--- config.mk ---
export PLATFORM = asap7
export DESIGN_NAME = cda_seq_mul
export DESIGN_NICKNAME = d
export VERILOG_FILES = /design/src/rtl/cda_pkg.sv /design/src/rtl/cda_row_step.sv /design/src/rtl/cda_seq_mul.sv
export SDC_FILE = /design/constraint.sdc
export NUM_CORES = 1
export LEC_CHECK = 0
export BUFFER_PORTS_ARGS = -buffer_cell BUFx3_ASAP7_75t_R
export CAP_MARGIN = 10
export CORE_MARGIN = 3
export CORE_UTILIZATION = 45
export CORNER = WC
export DETAILED_ROUTE_END_ITERATION = 6
export PLACE_DENSITY = 0.75
export SETUP_SLACK_MARGIN = 10.0
export SYNTH_ARGS = -nofsm -noshare
export SYNTH_HDL_FRONTEND = slang
export SYNTH_SLANG_ARGS = --single-unit
--- constraint.sdc ---
# times in ps, capacitances in fF
create_clock -name clk -period 910 [get_ports clk]
set_clock_uncertainty 10 [all_clocks]
set_input_delay 91 -clock clk [delete_from_list [all_inputs] [get_ports clk]]
set_output_delay 91 -clock clk [all_outputs]
set_load 5 [all_outputs]
--- src/rtl/cda_pkg.sv ---
// Shared definitions for the sequential carry-disregard (CDA) multiplier:
// controller state encoding, product-width helper and error-counter width.
package cda_pkg;

  typedef enum logic [1:0] {
    IDLE = 2'd0,
    RUN  = 2'd1,
    DONE = 2'd2
  } cda_state_e;

  // Width of the saturating error-event counter (error monitor builds only).
  localparam int ERR_CNT_W = 16;

  // An AW x BW product always fits in AW+BW bits.
  function automatic int cda_pw(input int aw, input int bw);
    return aw + bw;
  endfunction

endpackage

--- src/rtl/cda_row_step.sv ---
// One row of the shift-and-combine multiplier: forms the partial product for
// a single multiplier bit and folds it into the accumulator, either by adding
// (exact) or by XOR (carry-disregard approximation).
module cda_row_step
  import cda_pkg::*;
#(
  parameter int AW = 8,
  parameter int BW = 4,
  parameter int CW = 2,
  localparam int PW = cda_pw(AW, BW)
) (
  input  logic [PW-1:0] acc_i,
  input  logic [AW-1:0] a_i,
  input  logic          b_bit_i,
  input  logic [CW-1:0] row_i,
  input  logic          exact_i,
  output logic [PW-1:0] acc_o
);

  logic [PW-1:0] pp;

  // Partial product for this row, then combine it in the selected mode.
  always_comb begin
    // NOTE: every signal written here gets a default first, so no path can
    // leave it unassigned and infer a latch.
    pp = '0;
    if (b_bit_i) pp = PW'(a_i) << row_i;
    acc_o = exact_i ? (acc_i + pp) : (acc_i ^ pp);
  end

endmodule

--- src/rtl/cda_seq_mul.sv ---
// Sequential AW x BW multiplier, one multiplier row per clock, with
// valid/ready handshakes on both sides and a per-transaction choice of exact
// or carry-disregard (carry-less) product.
// Optional build macro CDA_ERR_MON_EN adds a shadow accumulator in the other
// mode, an out_err output (exact minus approximate product) and a saturating
// err_cnt of handshaken results whose error is non-zero.
module cda_seq_mul
  import cda_pkg::*;
#(
  parameter int AW = 8,
  parameter int BW = 4,
  localparam int PW = cda_pw(AW, BW)
) (
  input  logic          clk,
  input  logic          rst,
  input  logic          in_valid,
  output logic          in_ready,
  input  logic [AW-1:0] in_a,
  input  logic [BW-1:0] in_b,
  input  logic          in_exact,
  output logic          out_valid,
  input  logic          out_ready,
  output logic [PW-1:0] out_r,
  output logic          out_exact
`ifdef CDA_ERR_MON_EN
  ,
  output logic [PW-1:0]        out_err,
  output logic [ERR_CNT_W-1:0] err_cnt
`endif
);

  localparam int CW = $clog2(BW);
  localparam logic [CW-1:0] LAST_ROW = CW'(BW - 1);

  cda_state_e    state_q, state_d;
  logic [AW-1:0] a_q, a_d;
  logic [BW-1:0] b_q, b_d;
  logic          mode_q, mode_d;
  logic [CW-1:0] cnt_q, cnt_d;
  logic [PW-1:0] acc_q, acc_d;
  logic [PW-1:0] res_q, res_d;
  logic          res_exact_q, res_exact_d;
  logic [PW-1:0] acc_step;

  cda_row_step #(.AW(AW), .BW(BW), .CW(CW)) u_step (
    .acc_i   (acc_q),
    .a_i     (a_q),
    .b_bit_i (b_q[cnt_q]),
    .row_i   (cnt_q),
    .exact_i (mode_q),
    .acc_o   (acc_step)
  );

`ifdef CDA_ERR_MON_EN
  logic [PW-1:0]        sh_q, sh_d, sh_step;
  logic [PW-1:0]        err_q, err_d, err_next;
  logic [ERR_CNT_W-1:0] ecnt_q, ecnt_d;

  // The shadow accumulator always runs in the opposite mode, so at the last
  // row both the exact and the approximate product are available.
  cda_row_step #(.AW(AW), .BW(BW), .CW(CW)) u_shadow (
    .acc_i   (sh_q),
    .a_i     (a_q),
    .b_bit_i (b_q[cnt_q]),
    .row_i   (cnt_q),
    .exact_i (~mode_q),
    .acc_o   (sh_step)
  );

  // Carry-less product never exceeds the integer product, so no wrap here.
  assign err_next = mode_q ? (acc_step - sh_step) : (sh_step - acc_step);
`endif

  // Controller and datapath next-state.
  always_comb begin
    state_d     = state_q;
    a_d         = a_q;
    b_d         = b_q;
    mode_d      = mode_q;
    cnt_d       = cnt_q;
    acc_d       = acc_q;
    res_d       = res_q;
    res_exact_d = res_exact_q;
`ifdef CDA_ERR_MON_EN
    sh_d   = sh_q;
    err_d  = err_q;
    ecnt_d = ecnt_q;
`endif
    case (state_q)
      IDLE: begin
        if (in_valid) begin
          a_d     = in_a;
          b_d     = in_b;
          mode_d  = in_exact;
          acc_d   = '0;
          cnt_d   = '0;
          state_d = RUN;
`ifdef CDA_ERR_MON_EN
          sh_d = '0;
`endif
        end
      end
      RUN: begin
        // Every row costs a cycle, zero multiplier bits included, so the
        // latency never depends on the operands.
        acc_d = acc_step;
        cnt_d = cnt_q + 1'b1;
`ifdef CDA_ERR_MON_EN
        sh_d = sh_step;
`endif
        if (cnt_q == LAST_ROW) begin
          res_d       = acc_step;
          res_exact_d = mode_q;
          cnt_d       = '0;
          state_d     = DONE;
`ifdef CDA_ERR_MON_EN
          err_d = err_next;
`endif
        end
      end
      DONE: begin
        if (out_ready) begin
          state_d = IDLE;
`ifdef CDA_ERR_MON_EN
          if (err_q != '0 && ecnt_q != '1) ecnt_d = ecnt_q + 1'b1;
`endif
        end
      end
      default: state_d = IDLE;
    endcase
  end

  // State registers with synchronous reset; reset also aborts a transaction.
  always_ff @(posedge clk) begin
    // NOTE: sequential state uses non-blocking assignments only, so every
    // register samples pre-edge values regardless of statement order.
    if (rst) begin
      state_q     <= IDLE;
      a_q         <= '0;
      b_q         <= '0;
      mode_q      <= 1'b0;
      cnt_q       <= '0;
      acc_q       <= '0;
      res_q       <= '0;
      res_exact_q <= 1'b0;
`ifdef CDA_ERR_MON_EN
      sh_q   <= '0;
      err_q  <= '0;
      ecnt_q <= '0;
`endif
    end else begin
      state_q     <= state_d;
      a_q         <= a_d;
      b_q         <= b_d;
      mode_q      <= mode_d;
      cnt_q       <= cnt_d;
      acc_q       <= acc_d;
      res_q       <= res_d;
      res_exact_q <= res_exact_d;
`ifdef CDA_ERR_MON_EN
      sh_q   <= sh_d;
      err_q  <= err_d;
      ecnt_q <= ecnt_d;
`endif
    end
  end

  assign in_ready  = (state_q == IDLE);
  assign out_valid = (state_q == DONE);
  assign out_r     = res_q;
  assign out_exact = res_exact_q;
`ifdef CDA_ERR_MON_EN
  assign out_err = err_q;
  assign err_cnt = ecnt_q;
`endif

endmodule

Word-level counts from Yosys, hierarchy flattened. Index checks and enable logic that the tools add are counted.

$add $sub $neg: 2. $lt $le $gt $ge: 1. Equal/unequal tests: 6. Shifts and indexed selects: 1. Multiplexer cells: 13. Bitwise operators: 1. Reduce and logical (&&, ||, !) cells: 6.

Operators by type and width (number): $mux W12 (3); $pmux W12 S2 (1); $add A12 B12 Y12 (1); $shl A8 B2 Y12 (1); $xor A12 B12 Y12 (1); $mux W2 (5); $pmux W2 S3 (1); $reduce_and A2 Y1 (3); $eq A2 B2 Y1 const B (2); $ne A2 B2 Y1 const B (2); $pmux W2 S2 (1); $lt A2 B3 Y1 const B (1); $reduce_and A3 Y1 (1); $add A2 B1 Y2 const B (1); $bmux W1 S2 (1); $eq A2 B1 Y1 const B (1); $logic_not A2 Y1 (1); $ne A2 B1 Y1 const B (1); $reduce_bool A2 Y1 (1); $mux W1 (1).

Register bits: 42. Input bits: 17. Output and inout port bits: 15. Logic and storage cells: 38.

Depth between registers and ports, before layout. Gate-level depths: netlist of the first run.

Depth after elaboration: 6. Mapped depth: 11. Mapped depth without buffers: 9.

Modules after synthesis. From an unflattened synthesis of the first run, not the netlist that was laid out.

Cells, all modules: 351. Area, all modules: 42.297 um^2.

By module, submodules not included: cda_seq_mul (times used 1, cells an instance 234, area an instance 29.277 um^2, sequential area each 12.247 um^2); cda_row_step (times used 1, cells an instance 117, area an instance 13.020 um^2, sequential area each 0.000 um^2).

Worst setup path after synthesis of the first run. Ideal clock, no wire load.

Path type: register -> register. Start: reg cnt_q[0]. End: reg res_q[9], in the netlist out_r[9]. Setup time: 8.2 ps. Data arrival time: 596.4 ps. Data required time: 891.8 ps. Path slack: 295.4 ps. Cell stages (with the launch flop): 12. Buffers on the path: 2. Period minus slack after synthesis: 614.6 ps. Cell sequence: DFFHQNx1 INVx4 BUFx12f AO211x2 AO22x2 XNOR2x1 OR5x1 OA211x2 AND4x1 OR4x1 AO32x1 BUFx3.

Cells in the longest elaborated chain, start to end: 5. Elaborated cells between the ends (all ways): 9. Classes of those cells: 1 x add/sub; 1 x eq/ne; 1 x shift; 4 x mux; 1 x bitwise; 1 x reduce/logical.

RTL lines: start: declaration (RTL line cda_seq_mul.sv:39) `logic [CW-1:0] cnt_q, cnt_d;`; start signal: assignment (RTL line cda_seq_mul.sv:156) `cnt_q <= cnt_d;`; $bmux W1 S2 (RTL line cda_seq_mul.sv:48) `.b_bit_i (b_q[cnt_q]),`; $mux W1 (not written as such) (RTL line cda_seq_mul.sv:48); $mux W12 (RTL line cda_row_step.sv:27) `if (b_bit_i) pp = PW'(a_i) << row_i;`; $add A12 B12 Y12 or $xor A12 B12 Y12 (tied branches) (RTL line cda_row_step.sv:28) `acc_o = exact_i ? (acc_i + pp) : (acc_i ^ pp);`; $mux W12 (RTL line cda_row_step.sv:28); end signal: assignment (RTL line cda_seq_mul.sv:158) `res_q <= res_d;`; end: declaration (RTL line cda_seq_mul.sv:41) `logic [PW-1:0] res_q, res_d;`.

Parallel ways exist; a longest one is shown, timed or not. The select of a mux whose other input is x is not followed. A chain may end at the register's enable or synchronous reset.

Worst setup path in the final report of the first run.
Start: reg cnt_q[1]. End: reg res_q[10], in the netlist out_r[10].

Same word-level chain as after synthesis.

==> results.md, run 1 <==
* Status: complete, no violations
* DRC at 0
* Routed wl M4 at 84 µm
* Register area share after synthesis at 0.2810
* M2 Use GR at 0.08460
* Share of cells above drive strength 1 at 0.4532
* Path type of the worst setup path: reg -> reg
* Final worst slack at 182.4 ps
* GR Overflow Total at 0
* Tightest Hold Check Type: in -> reg
* CP Launch Type: flip-flop
* Hold buffers post-CTS at 0
* Ports at 32
* Worst skew pair latency at 83 ps
* Nets@finish at 358
* Reg2reg path depth at 9
* Crit path DAT at 776 ps
* Worst Path Max Fanout at 15
* Number of synthesis warnings at 1
* Most common cell after layout, fill and taps aside: DFFHQNx1
* DIE AREA at 250.9 µm²
* TritonCTS clock tree: built
* Post-synth top area cell: DFFHQNx1
* Tot GR Track Use at 0.03887
* Worst R2R End: out_r[10]$_SDFFE_PP0P_
* Pin count of the biggest net entering global routing at 26
* Pre-Repair DR Iteration Count at 2
* Ant. Diodes at 0
* Setup violators final at 0
* Core Footprint at 92.36 µm²
* Global-route wire length before repair at 1.282 mm
* Hold Path Sink: state_q[1]$_SDFFE_PP0P_
* Count of non-filler cells in the finished layout at 412
* Clk slew on worst S/H paths at 62 ps
* # H-tree levels at 2
* M3 global-route usage at 0.07635
* Hold Crit Start: rst
* M4 Track Usage GR at 0.02003
* Final Cycle Share at 0.7996
* Die height at 15.84 µm
* Clock Sinks at 42
* Hold Path Depth at 2
* FP Rows at 35
* Pleak at 588.9 nW
* Synthesized cell area at 43.58 µm²
* Critical Path RT at 959 ps
* Layout area overhead at 5.285%
* Leading cell types in the layout, fill and taps excluded: 42 x DFFHQNx1, 31 x BUFx3, 27 x INVx1
* PostCTS Resize Cnt at 0
* RSZ-0062 raised after global routing: no
* Final min period at 727.6 ps
* Synth Instances at 341
* Syn Area/Cell at 0.1278 µm²
* Routed wl M3 at 384 µm
* Die X at 15.84 µm
* Setup WS pre-CTS at 190.2 ps
* RePlAce Congestion at 0.5664
* Clk root buf: BUFx2
* Syn Nets at 358
* Most used routing layer: M2
* Synth top area share at 0.2810
* Worst-case clock buffer depth at 2
* Max_cap viols at 0
* Critical path launch point: cnt_q[1]$_SDFFE_PP0P_
* Fin util at 0.4968
* Slew @ Worst Pin at 185.5 ps
* Antenna Nets Post-Route at 0
* Max-slew violation total from the final report at 0
* Reg-to-reg setup timing slack at 182 ps
* Final hold vios at 0
* Total Neg Setup Slack at 0 ps
* Vias in the first global route at 2,686
* Synth cell types at 39
* FMAX at 1374 MHz
* Placed Cells at 404
* Fillers at 477
* Port Buffers at 31
* Drt wl/cell at 1.964 µm
* Ys flop type: DFFHQNx1
* Post-DP HPWL at 624.6 µm
* Via/cell ratio at 6.947
* Initial core utilization at 0.4718
* M2 Routed Length at 324 µm
* Critical Path End Type: flip-flop
* Via Count at 2,862
* Worst vdd ir at 0.6178 mV
* Reg2reg start: cnt_q[1]$_SDFFE_PP0P_
* Starting DRT DRC Count at 74
* PwrDens at 1887 mW/mm²
* CTS buffer count at 5
* Drt total wl at 809 µm
* Synth top area cells: DFFHQNx1 28%, AO211x2 7.0%, BUFx2 6.0%
* Fin Hold WS at 16.82 ps
* Slew headroom at 0.4202
* Async SR Flop Fraction at 0
* Post-synthesis sequential element count at 42
* Setup bufs post-CTS at 0
-- metrics by stage --
stage	instance area, µm²	power, mW
2_1_floorplan	43.58	0.06720
3_3_place_gp	45.30	0.06811
3_5_place_dp	45.30	0.06831
4_1_cts	45.88	0.08713
5_1_grt	45.88	0.08925
6_report	45.88	0.08658
-- how the worst max path moves through the flow --
| stage | slack [ps] | end | cells after the start |
|---|---|---|---|
| 6_report | 182 | out_r[10]$_SDFFE_PP0P_ | 9 |
| 5_1_grt | 154 | acc_q[10]$_SDFFE_PP0P_ | 9 |
| 4_1_cts | 181 | acc_q[10]$_SDFFE_PP0P_ | 9 |
| 3_5_place_dp | 190 | acc_q[10]$_SDFFE_PP0P_ | 9 |
| 3_3_place_gp | 203 | acc_q[10]$_SDFFE_PP0P_ | 9 |
| 2_1_floorplan | 295 | out_r[9]$_SDFFE_PP0P_ | 11 |
-- registers in the layout (all words and copies together), names as in the netlist --
name,flops
out_r,12
a_q,8
mode_q,1
state_q,2
out_exact,1
cnt_q,2
b_q,4
acc_q,12
-- cell type report --
cell class                 count  area [µm²]  share of cell area
tap                           70       2.041             0.04449
timing repair buffer          33       2.858             0.06228
clock buffer                   7      0.5103             0.01112
clock inverter                 1     0.07290            0.001589
multi-input combinational    230       26.83              0.5847
inverter                      29       1.327             0.02892
sequential                    42       12.25              0.2669
-- cells in the mapped netlist, drive strengths merged, types with 5 or more instances --
cell type,number
BUF,40
OAI22,6
AND2,26
NOR2,12
XNOR2,15
NAND2,23
OR2,9
OR3,14
MAJ,6
AO22,8
OR4,6
XOR2,5
OA211,20
AO21,14
AO211,13
DFFHQN,42
AND3,9
INV,29
OA21,15
-- logic make-up (layout without fill, tap and decap cells) --
| group | count (synthesis) | count (layout) | synth area share |
|---|---|---|---|
| AO/OA/AOI/OAI | 95 | 95 | 0.2947 |
| flip-flops | 42 | 42 | 0.2810 |
| adder cells (fa/ha/maj) | 6 | 6 | 0.01807 |
| XOR/XNOR | 20 | 20 | 0.07461 |
| buffers and inverters | 69 | 70 | 0.1034 |
| AND/OR/NAND/NOR | 109 | 109 | 0.2282 |
-- metal layers --
metal	vias to the layer above	part of all wire
M6	0	0
M1	1177	-
M5	0	0.020
M2	1565	0.40
M7	-	0
M3	100	0.47
M4	20	0.10
-- critical path: stages, from the launching register on --
cell      delay (ps)
DFFHQNx1         160
INVx2             85
OR5x1            101
AO21x1            50
AO221x1           49
AND4x1            46
OAI22x1           37
AND5x1            85
OR4x1             37
AND4x1            41
-- power breakdown --
part | leakage (nW) | switching, mW | total, mW | internal [mW]
clock network | 7.66 | 0.0136 | 0.0200 | 0.00645
registers | 110 | 0.00289 | 0.0477 | 0.0447
logic | 471 | 0.00881 | 0.0188 | 0.00954
Power figures use the tool's default switching activity.
==> inputs of run 2 (changes only) <==
clock period = 700 ps   (was 910 ps; I/O delays follow)
==> run 2 against run 1 <==
Clock power up 89%. Sequential power up 29%. Combinational power up 34%. Largest cell class unchanged. Global-route usage up 0.11 points. Hold slack worse by 5.5 ps.
==> results.md, run 2 (synthesized netlist as in run 1, its figures left out) <==
* # H-tree levels at 2 (unchanged)
* Tot GR Track Use at 0.03996 (+0.001092)
* Path type of the worst setup path: reg -> reg
* Ports at 32 (unchanged)
* Worst R2R End: acc_q[11]$_SDFFE_PP0P_
* Nets@finish at 362 (+1.1%)
* Hold Path Sink: a_q[5]$_SDFFE_PP0P_
* Setup violators final at 0 (unchanged)
* Final hold vios at 0 (unchanged)
* CP Launch Type: flip-flop
* Worst skew pair latency at 85 ps (+2 ps)
* Placed Cells at 406 (+0.50%)
* Placed instance area at 45.45 µm² (+0.32%)
* Reg2reg path depth at 10 (+1)
* Worst-case clock buffer depth at 2 (unchanged)
* Worst Path Max Fanout at 15 (unchanged)
* FP Rows at 35 (unchanged)
* Final Cycle Share at 0.9417 (+0.1422)
* RSZ-0062 raised after global routing: no
* Most common cell after layout, fill and taps aside: DFFHQNx1
* Layout area overhead at 6.791%
* Critical Path End Type: flip-flop
* Total Neg Setup Slack at 0 ps (unchanged)
* Top Metal Used: M5
* Fin Hold WS at 11.37 ps (-5.453 ps)
* Starting DRT DRC Count at 84 (+14%)
* Die height at 15.84 µm (unchanged)
* Slowest stage delay, CP at 111 ps (-49 ps)
* Pin count of the biggest net entering global routing at 26 (unchanged)
* Pleak at 603.5 nW (+2.5%)
* Antenna Nets Post-Route at 0 (unchanged)
* CP max stage cell: DFFHQNx1
* Slew @ Worst Pin at 209.8 ps (+24.30 ps)
* Hold Path Depth at 2 (unchanged)
* Core Footprint at 92.36 µm² (unchanged)
* Clock Sinks at 42 (unchanged)
* Vias in the first global route at 2,676 (-0.37%)
* Crit path DAT at 715 ps (-62 ps)
* DIE AREA at 250.9 µm² (unchanged)
* Hold buffers post-CTS at 2 (+2)
* FMAX at 1517 MHz (+10%)
* DRC at 0 (unchanged)
* Via Count at 2,927 (+2.3%)
* Count of non-filler cells in the finished layout at 416 (+0.97%)
* RePlAce Congestion at 0.5734 (+1.2%)
* Clk root buf: BUFx2
* Global-route wire length before repair at 1.310 mm (+2.2%)
* Pre-Repair DR Iteration Count at 3 (+1)
* Status: complete, no violations
* Via/cell ratio at 7.036 (+1.3%)
* Buffers & Inverters on Critical Path at 1 (unchanged)
* Post-route cell area at 46.54 µm² (+1.4%)
* PwrDens at 2671 mW/mm² (+42%)
* CP Cell Sequence: BUFx2 > AND2x2 > AO211x2 > AO22x1 > AO221x1 > AND4x1 > OA211x2 > OA222x2 > AND3x1 > AO221x1
* Tightest Hold Check Type: in -> reg
* Max-slew violation total from the final report at 0 (unchanged)
* GR Overflow Total at 0 (unchanged)
* Slew headroom at 0.3443 (-0.07594)
* Critical Path Most Common Cell: AO221x1
* Routed wl M4 at 81 µm (-3.6%)
* Final min period at 659.2 ps (-68.40 ps)
* Ant. Diodes at 0 (unchanged)
* Die X at 15.84 µm (unchanged)
* Max_cap viols at 0 (unchanged)
* Leading cell types in the layout, fill and taps excluded: 42 x DFFHQNx1, 31 x BUFx3, 27 x INVx1
* Total power at 124.3 µW (+44%)
* Drt wl/cell at 1.998 µm (+1.7%)
* M2 Routed Length at 326 µm (+0.62%)
* TritonCTS clock tree: built
* PostCTS Resize Cnt at 0 (unchanged)
* Post-DP HPWL at 639.3 µm (+2.4%)
* CTS buffer count at 5 (unchanged)
* Setup bufs post-CTS at 0 (unchanged)
* Crit-path leading delay family: compound AO/OA/AOI/OAI gates
* Drt total wl at 831 µm (+2.7%)
* Worst vdd ir at 0.9535 mV (+54%)
* Hold Crit Start: in_a[5]
* Share of cells above drive strength 1 at 0.4595 (+0.006321)
* Routed wl M3 at 405 µm (+5.5%)
* Critical Path RT at 755 ps (-203 ps)
* Reg2reg start: cnt_q[0]$_SDFFE_PP0P_
* Clk slew on worst S/H paths at 64 ps (+2 ps)
* Reg-to-reg setup timing slack at 41 ps (-142 ps)
* Initial core utilization at 0.4718 (unchanged)
* Port Buffers at 31 (unchanged)
-- run 2: cell count changes in the layout (fill, tap and decap cells not counted), sizes merged --
| cell | change |
|---|---|
| BUF | +4 |
-- run 2: per-stage QoR --
stage / worst slack [ps] / utilization
6_report: 40.80 / 0.5039
5_1_grt: 17.00 / 0.5039
4_1_cts: 41.71 / 0.5039
3_5_place_dp: 50.46 / 0.4920
3_3_place_gp: 63.02 / 0.4920
2_1_floorplan: 85.38 / -
-- run 2: area by class of cell --
type | instances | area, µm²
clock buffers | 7 | 0.8748
clock inverters | 1 | 0.07290
fillers | 464 | 45.82
inverters | 29 | 1.327
multi-input cells | 230 | 26.83
flip-flops and latches | 42 | 12.25
well taps | 70 | 2.041
repair buffers | 37 | 3.149
-- run 2: worst reg2reg max path, stage delays in order (launching register included) --
cell and delay, ps:
DFFHQNx1 111, BUFx2 67, AND2x2 41, AO211x2 44, AO22x1 56, AO221x1 39, AND4x1 72, OA211x2 68
OA222x2 63, AND3x1 41, AO221x1 29
-- run 2: how the worst max path moves through the flow --
stage	from	end	slack (ps)	depth (start not counted)
floorplan	cnt_q[0]$_SDFFE_PP0P_	out_r[9]$_SDFFE_PP0P_	85	11
global placement	cnt_q[0]$_SDFFE_PP0P_	acc_q[11]$_SDFFE_PP0P_	63	10
detailed placement	cnt_q[0]$_SDFFE_PP0P_	acc_q[11]$_SDFFE_PP0P_	50	10
CTS	cnt_q[0]$_SDFFE_PP0P_	acc_q[11]$_SDFFE_PP0P_	42	10
global route	cnt_q[0]$_SDFFE_PP0P_	acc_q[11]$_SDFFE_PP0P_	17	10
finish	cnt_q[0]$_SDFFE_PP0P_	acc_q[11]$_SDFFE_PP0P_	41	10
-- run 2: per-layer routing --
layer	vias up	global-route usage
M1	1184	-
M2	1610	0.08518
M3	110	0.07862
M4	23	0.02019
M5	0	0.01009
M6	0	0
M7	-	0
-- run 2: power breakdown --
part | switching, mW | total [mW] | internal, mW
Sequential | 0.00319 | 0.0615 | 0.0582
Combinational | 0.0121 | 0.0251 | 0.0125
Clock | 0.0192 | 0.0378 | 0.0185
Total | 0.0345 | 0.124 | 0.0892
==> inputs of run 3 (changes only) <==
ABC_AREA = 1   (was default)
CTS_BUF_LIST = BUFx4_ASAP7_75t_R BUFx8_ASAP7_75t_R BUFx16f_ASAP7_75t_R   (was default)
==> run 3 against run 2 <==
First-iteration DRC count is 6.0% lower. Hold slack worse by 6.2 ps. Combinational power rose by 20%. Highest routed layer unchanged. Sequential share of layout area shrank 2.6 points. Design area rose by 11%. Synthesized cell count is 16% higher.
==> results.md, run 3 <==
* Tightest Hold Check Type: in -> reg
* Fin util at 0.5034 (about the same)
* Slowest stage delay, CP at 140 ps (+29 ps)
* Synthesized cell area at 47.81 µm² (+9.7%)
* Async SR Flop Fraction at 0 (unchanged)
* FP Rows at 37 (+5.7%)
* Pleak at 678.1 nW (+12%)
* Layout area overhead at 7.929%
* PostCTS Resize Cnt at 0 (unchanged)
* Clk root buf: BUFx4
* Drt total wl at 912 µm (+9.7%)
* RePlAce Congestion at 0.5504 (-4.0%)
* Post-route cell area at 51.60 µm² (+11%)
* Critical Path Most Common Cell: NAND2x1
* Synth cell types at 33 (-15%)
* Port Buffers at 31 (unchanged)
* Register area share after synthesis at 0.2562 (-0.02485)
* CTS buffer count at 5 (unchanged)
* Slew @ Worst Pin at 251.7 ps (+41.90 ps)
* Post-synth top area cell: DFFHQNx1
* Critical Path RT at 752 ps (-3 ps)
* Nets@finish at 439 (+21%)
* Worst R2R End: out_r[9]$_SDFFE_PP0P_
* Hold Path Depth at 3 (+1)
* Worst Path Max Fanout at 12 (-3)
* Register cell area after layout at 12.25 µm² (unchanged)
* Total Neg Setup Slack at 0 ps (unchanged)
* Clk slew on worst S/H paths at 38 ps (-26 ps)
* Drt wl/cell at 1.835 µm (-8.1%)
* # H-tree levels at 2 (unchanged)
* Clock Sinks at 42 (unchanged)
* GR Overflow Total at 0 (unchanged)
* Critical Path End Type: flip-flop
* Number of synthesis warnings at 1 (unchanged)
* TritonCTS clock tree: built
* Final min period at 662.4 ps (+3.246 ps)
* Leading cell types in the layout, fill and taps excluded: 52 x INVx1, 42 x NOR2x1, 42 x DFFHQNx1
* Most common cell after layout, fill and taps aside: INVx1
* Status: complete, no violations
* Synth Instances at 396 (+16%)
* FMAX at 1510 MHz (-0.49%)
* Count leader, synth: INVx1
* Post-synthesis sequential element count at 42 (unchanged)
* Via Count at 3,170 (+8.3%)
* Global-route wire length before repair at 1.458 mm (+11%)
* Hold Crit Start: in_a[6]
* Max_cap viols at 0 (unchanged)
* Setup bufs post-CTS at 0 (unchanged)
* Reg2reg start: cnt_q[0]$_SDFFE_PP0P_
* Reg-to-reg setup timing slack at 38 ps (-3 ps)
* Post-DP HPWL at 751.6 µm (+18%)
* Final hold vios at 0 (unchanged)
* Pin count of the biggest net entering global routing at 22 (-15%)
* Syn Area/Cell at 0.1207 µm² (-5.5%)
* Die height at 16.31 µm (+2.9%)
* Reg2reg path depth at 15 (+5)
* CP Cell Sequence: BUFx2 > NOR2x1 > OAI21x1 > NAND2x1 > NAND2x2 > NAND2x1 > NAND2x2 > INVx2 > NAND2x2 > NOR2x2 > NAND2x1 > NAND2x1 > AOI21x1 > NOR2x1 > AOI21x1
* Fillers at 547 (+18%)
* Crit path DAT at 715 ps (about the same)
* Worst-case clock buffer depth at 2 (unchanged)
* Max-slew violation total from the final report at 0 (unchanged)
* Starting DRT DRC Count at 79 (-6.0%)
* Final Cycle Share at 0.9464 (+0.004638)
* Hold Path Sink: a_q[6]$_SDFFE_PP0P_
* Syn Nets at 413 (+15%)
* DIE AREA at 265.9 µm² (+6.0%)
* DRC at 0 (unchanged)
* Placed instance area at 50.83 µm² (+12%)
* Core Footprint at 102.5 µm² (+11%)
* Antenna Nets Post-Route at 0 (unchanged)
* Hold buffers post-CTS at 0 (-2)
* Initial core utilization at 0.4664 (-0.005396)
* Synth top area cells: DFFHQNx1 26%, AOI21x1 9.5%, OAI21x1 9.3%
* Worst vdd ir at 0.8231 mV (-14%)
* RSZ-0062 raised after global routing: no
* Slew headroom at 0.2133 (-0.1309)
* Die X at 16.31 µm (+2.9%)
* Via/cell ratio at 6.378 (-9.3%)
* PwrDens at 2406 mW/mm² (-9.9%)
* Share of cells above drive strength 1 at 0.3215 (-0.1380)
* Tot GR Track Use at 0.04171 (+0.001743)
* Vias in the first global route at 2,967 (+11%)
* Worst skew pair latency at 83 ps (-2 ps)
* Path type of the worst setup path: reg -> reg
* CP max stage cell: DFFHQNx1
* CP Launch Type: flip-flop
* Ant. Diodes at 0 (unchanged)
* Setup violators final at 0 (unchanged)
* Ports at 32 (unchanged)
* Ys flop type: DFFHQNx1
* Synth top cells by count: 52 x INVx1, 42 x DFFHQNx1, 42 x NOR2x1, 39 x AOI21x1, 38 x OAI21x1
* Synth top area share at 0.2562 (-0.02485)
* Pre-Repair DR Iteration Count at 2 (-1)
* Multi-input logic area at 30.37 µm² (+13%)
==> run 3: per-stage QoR <==
step | hold slack (ps) | power, mW | worst slack (ps) | instances
5_1_grt | 1.431 | 0.1275 | 10.13 | 497
6_report | 5.179 | 0.1241 | 37.55 | 497
3_3_place_gp | 87.26 | 0.09387 | 57.41 | 489
3_5_place_dp | 87.74 | 0.09407 | 44.59 | 489
4_1_cts | 3.999 | 0.1246 | 39.42 | 497
2_1_floorplan | 70.18 | 0.09222 | 158.9 | 396
==> run 3: layer usage <==
| layer | part of all wire | wire, µm | GRT usage |
|---|---|---|---|
| M6 | 0 | 0 | 0 |
| M5 | 0.043 | 39 | 0.01584 |
| M4 | 0.12 | 108 | 0.02147 |
| M3 | 0.48 | 434 | 0.08173 |
| M2 | 0.36 | 330 | 0.08429 |
| M7 | 0 | 0 | 0 |
==> run 3: cells by family after synthesis <==
logic type	share of synthesized area
compound gates	0.2827
xor+xnor	0.03782
buf+inv	0.1086
flops	0.2562
simple gates	0.3092
fa+ha+maj	0.005489
==> run 3: power breakdown <==
part	internal, mW	switching [mW]	total (mW)
Clock	0.0131	0.0192	0.0324
Sequential	0.0583	0.00318	0.0616
Combinational	0.0113	0.0184	0.0302
==> run 3: worst max path at each step <==
stage                            endpoint                   from  cells after the start  slack (ps)
detailed placement  acc_q[7]$_SDFFE_PP0P_  cnt_q[0]$_SDFFE_PP0P_                     13          45
global placement    out_r[7]$_SDFFE_PP0P_  cnt_q[0]$_SDFFE_PP0P_                     13          57
floorplan           out_r[7]$_SDFFE_PP0P_  cnt_q[0]$_SDFFE_PP0P_                     14         159
CTS                 out_r[9]$_SDFFE_PP0P_  cnt_q[0]$_SDFFE_PP0P_                     15          39
global route        out_r[9]$_SDFFE_PP0P_  cnt_q[0]$_SDFFE_PP0P_                     15          10
finish              out_r[9]$_SDFFE_PP0P_  cnt_q[0]$_SDFFE_PP0P_                     15          38
==> run 3: worst max-delay path: cells and delay by family, from the launching register on <==
kind                   cells  cell delay, ps
AO/OA/AOI/OAI              3              76
buffers and inverters      2             113
AND/OR/NAND/NOR           10             298
flip-flops                 1             140
==> run 3: area by class of cell <==
class,instances,share of cell area
tap,74,0.04182
sequential,42,0.2374
inverter,60,0.05482
timing repair buffer,37,0.06245
clock inverter,2,0.003108
clock buffer,6,0.01187
multi-input combinational,276,0.5886
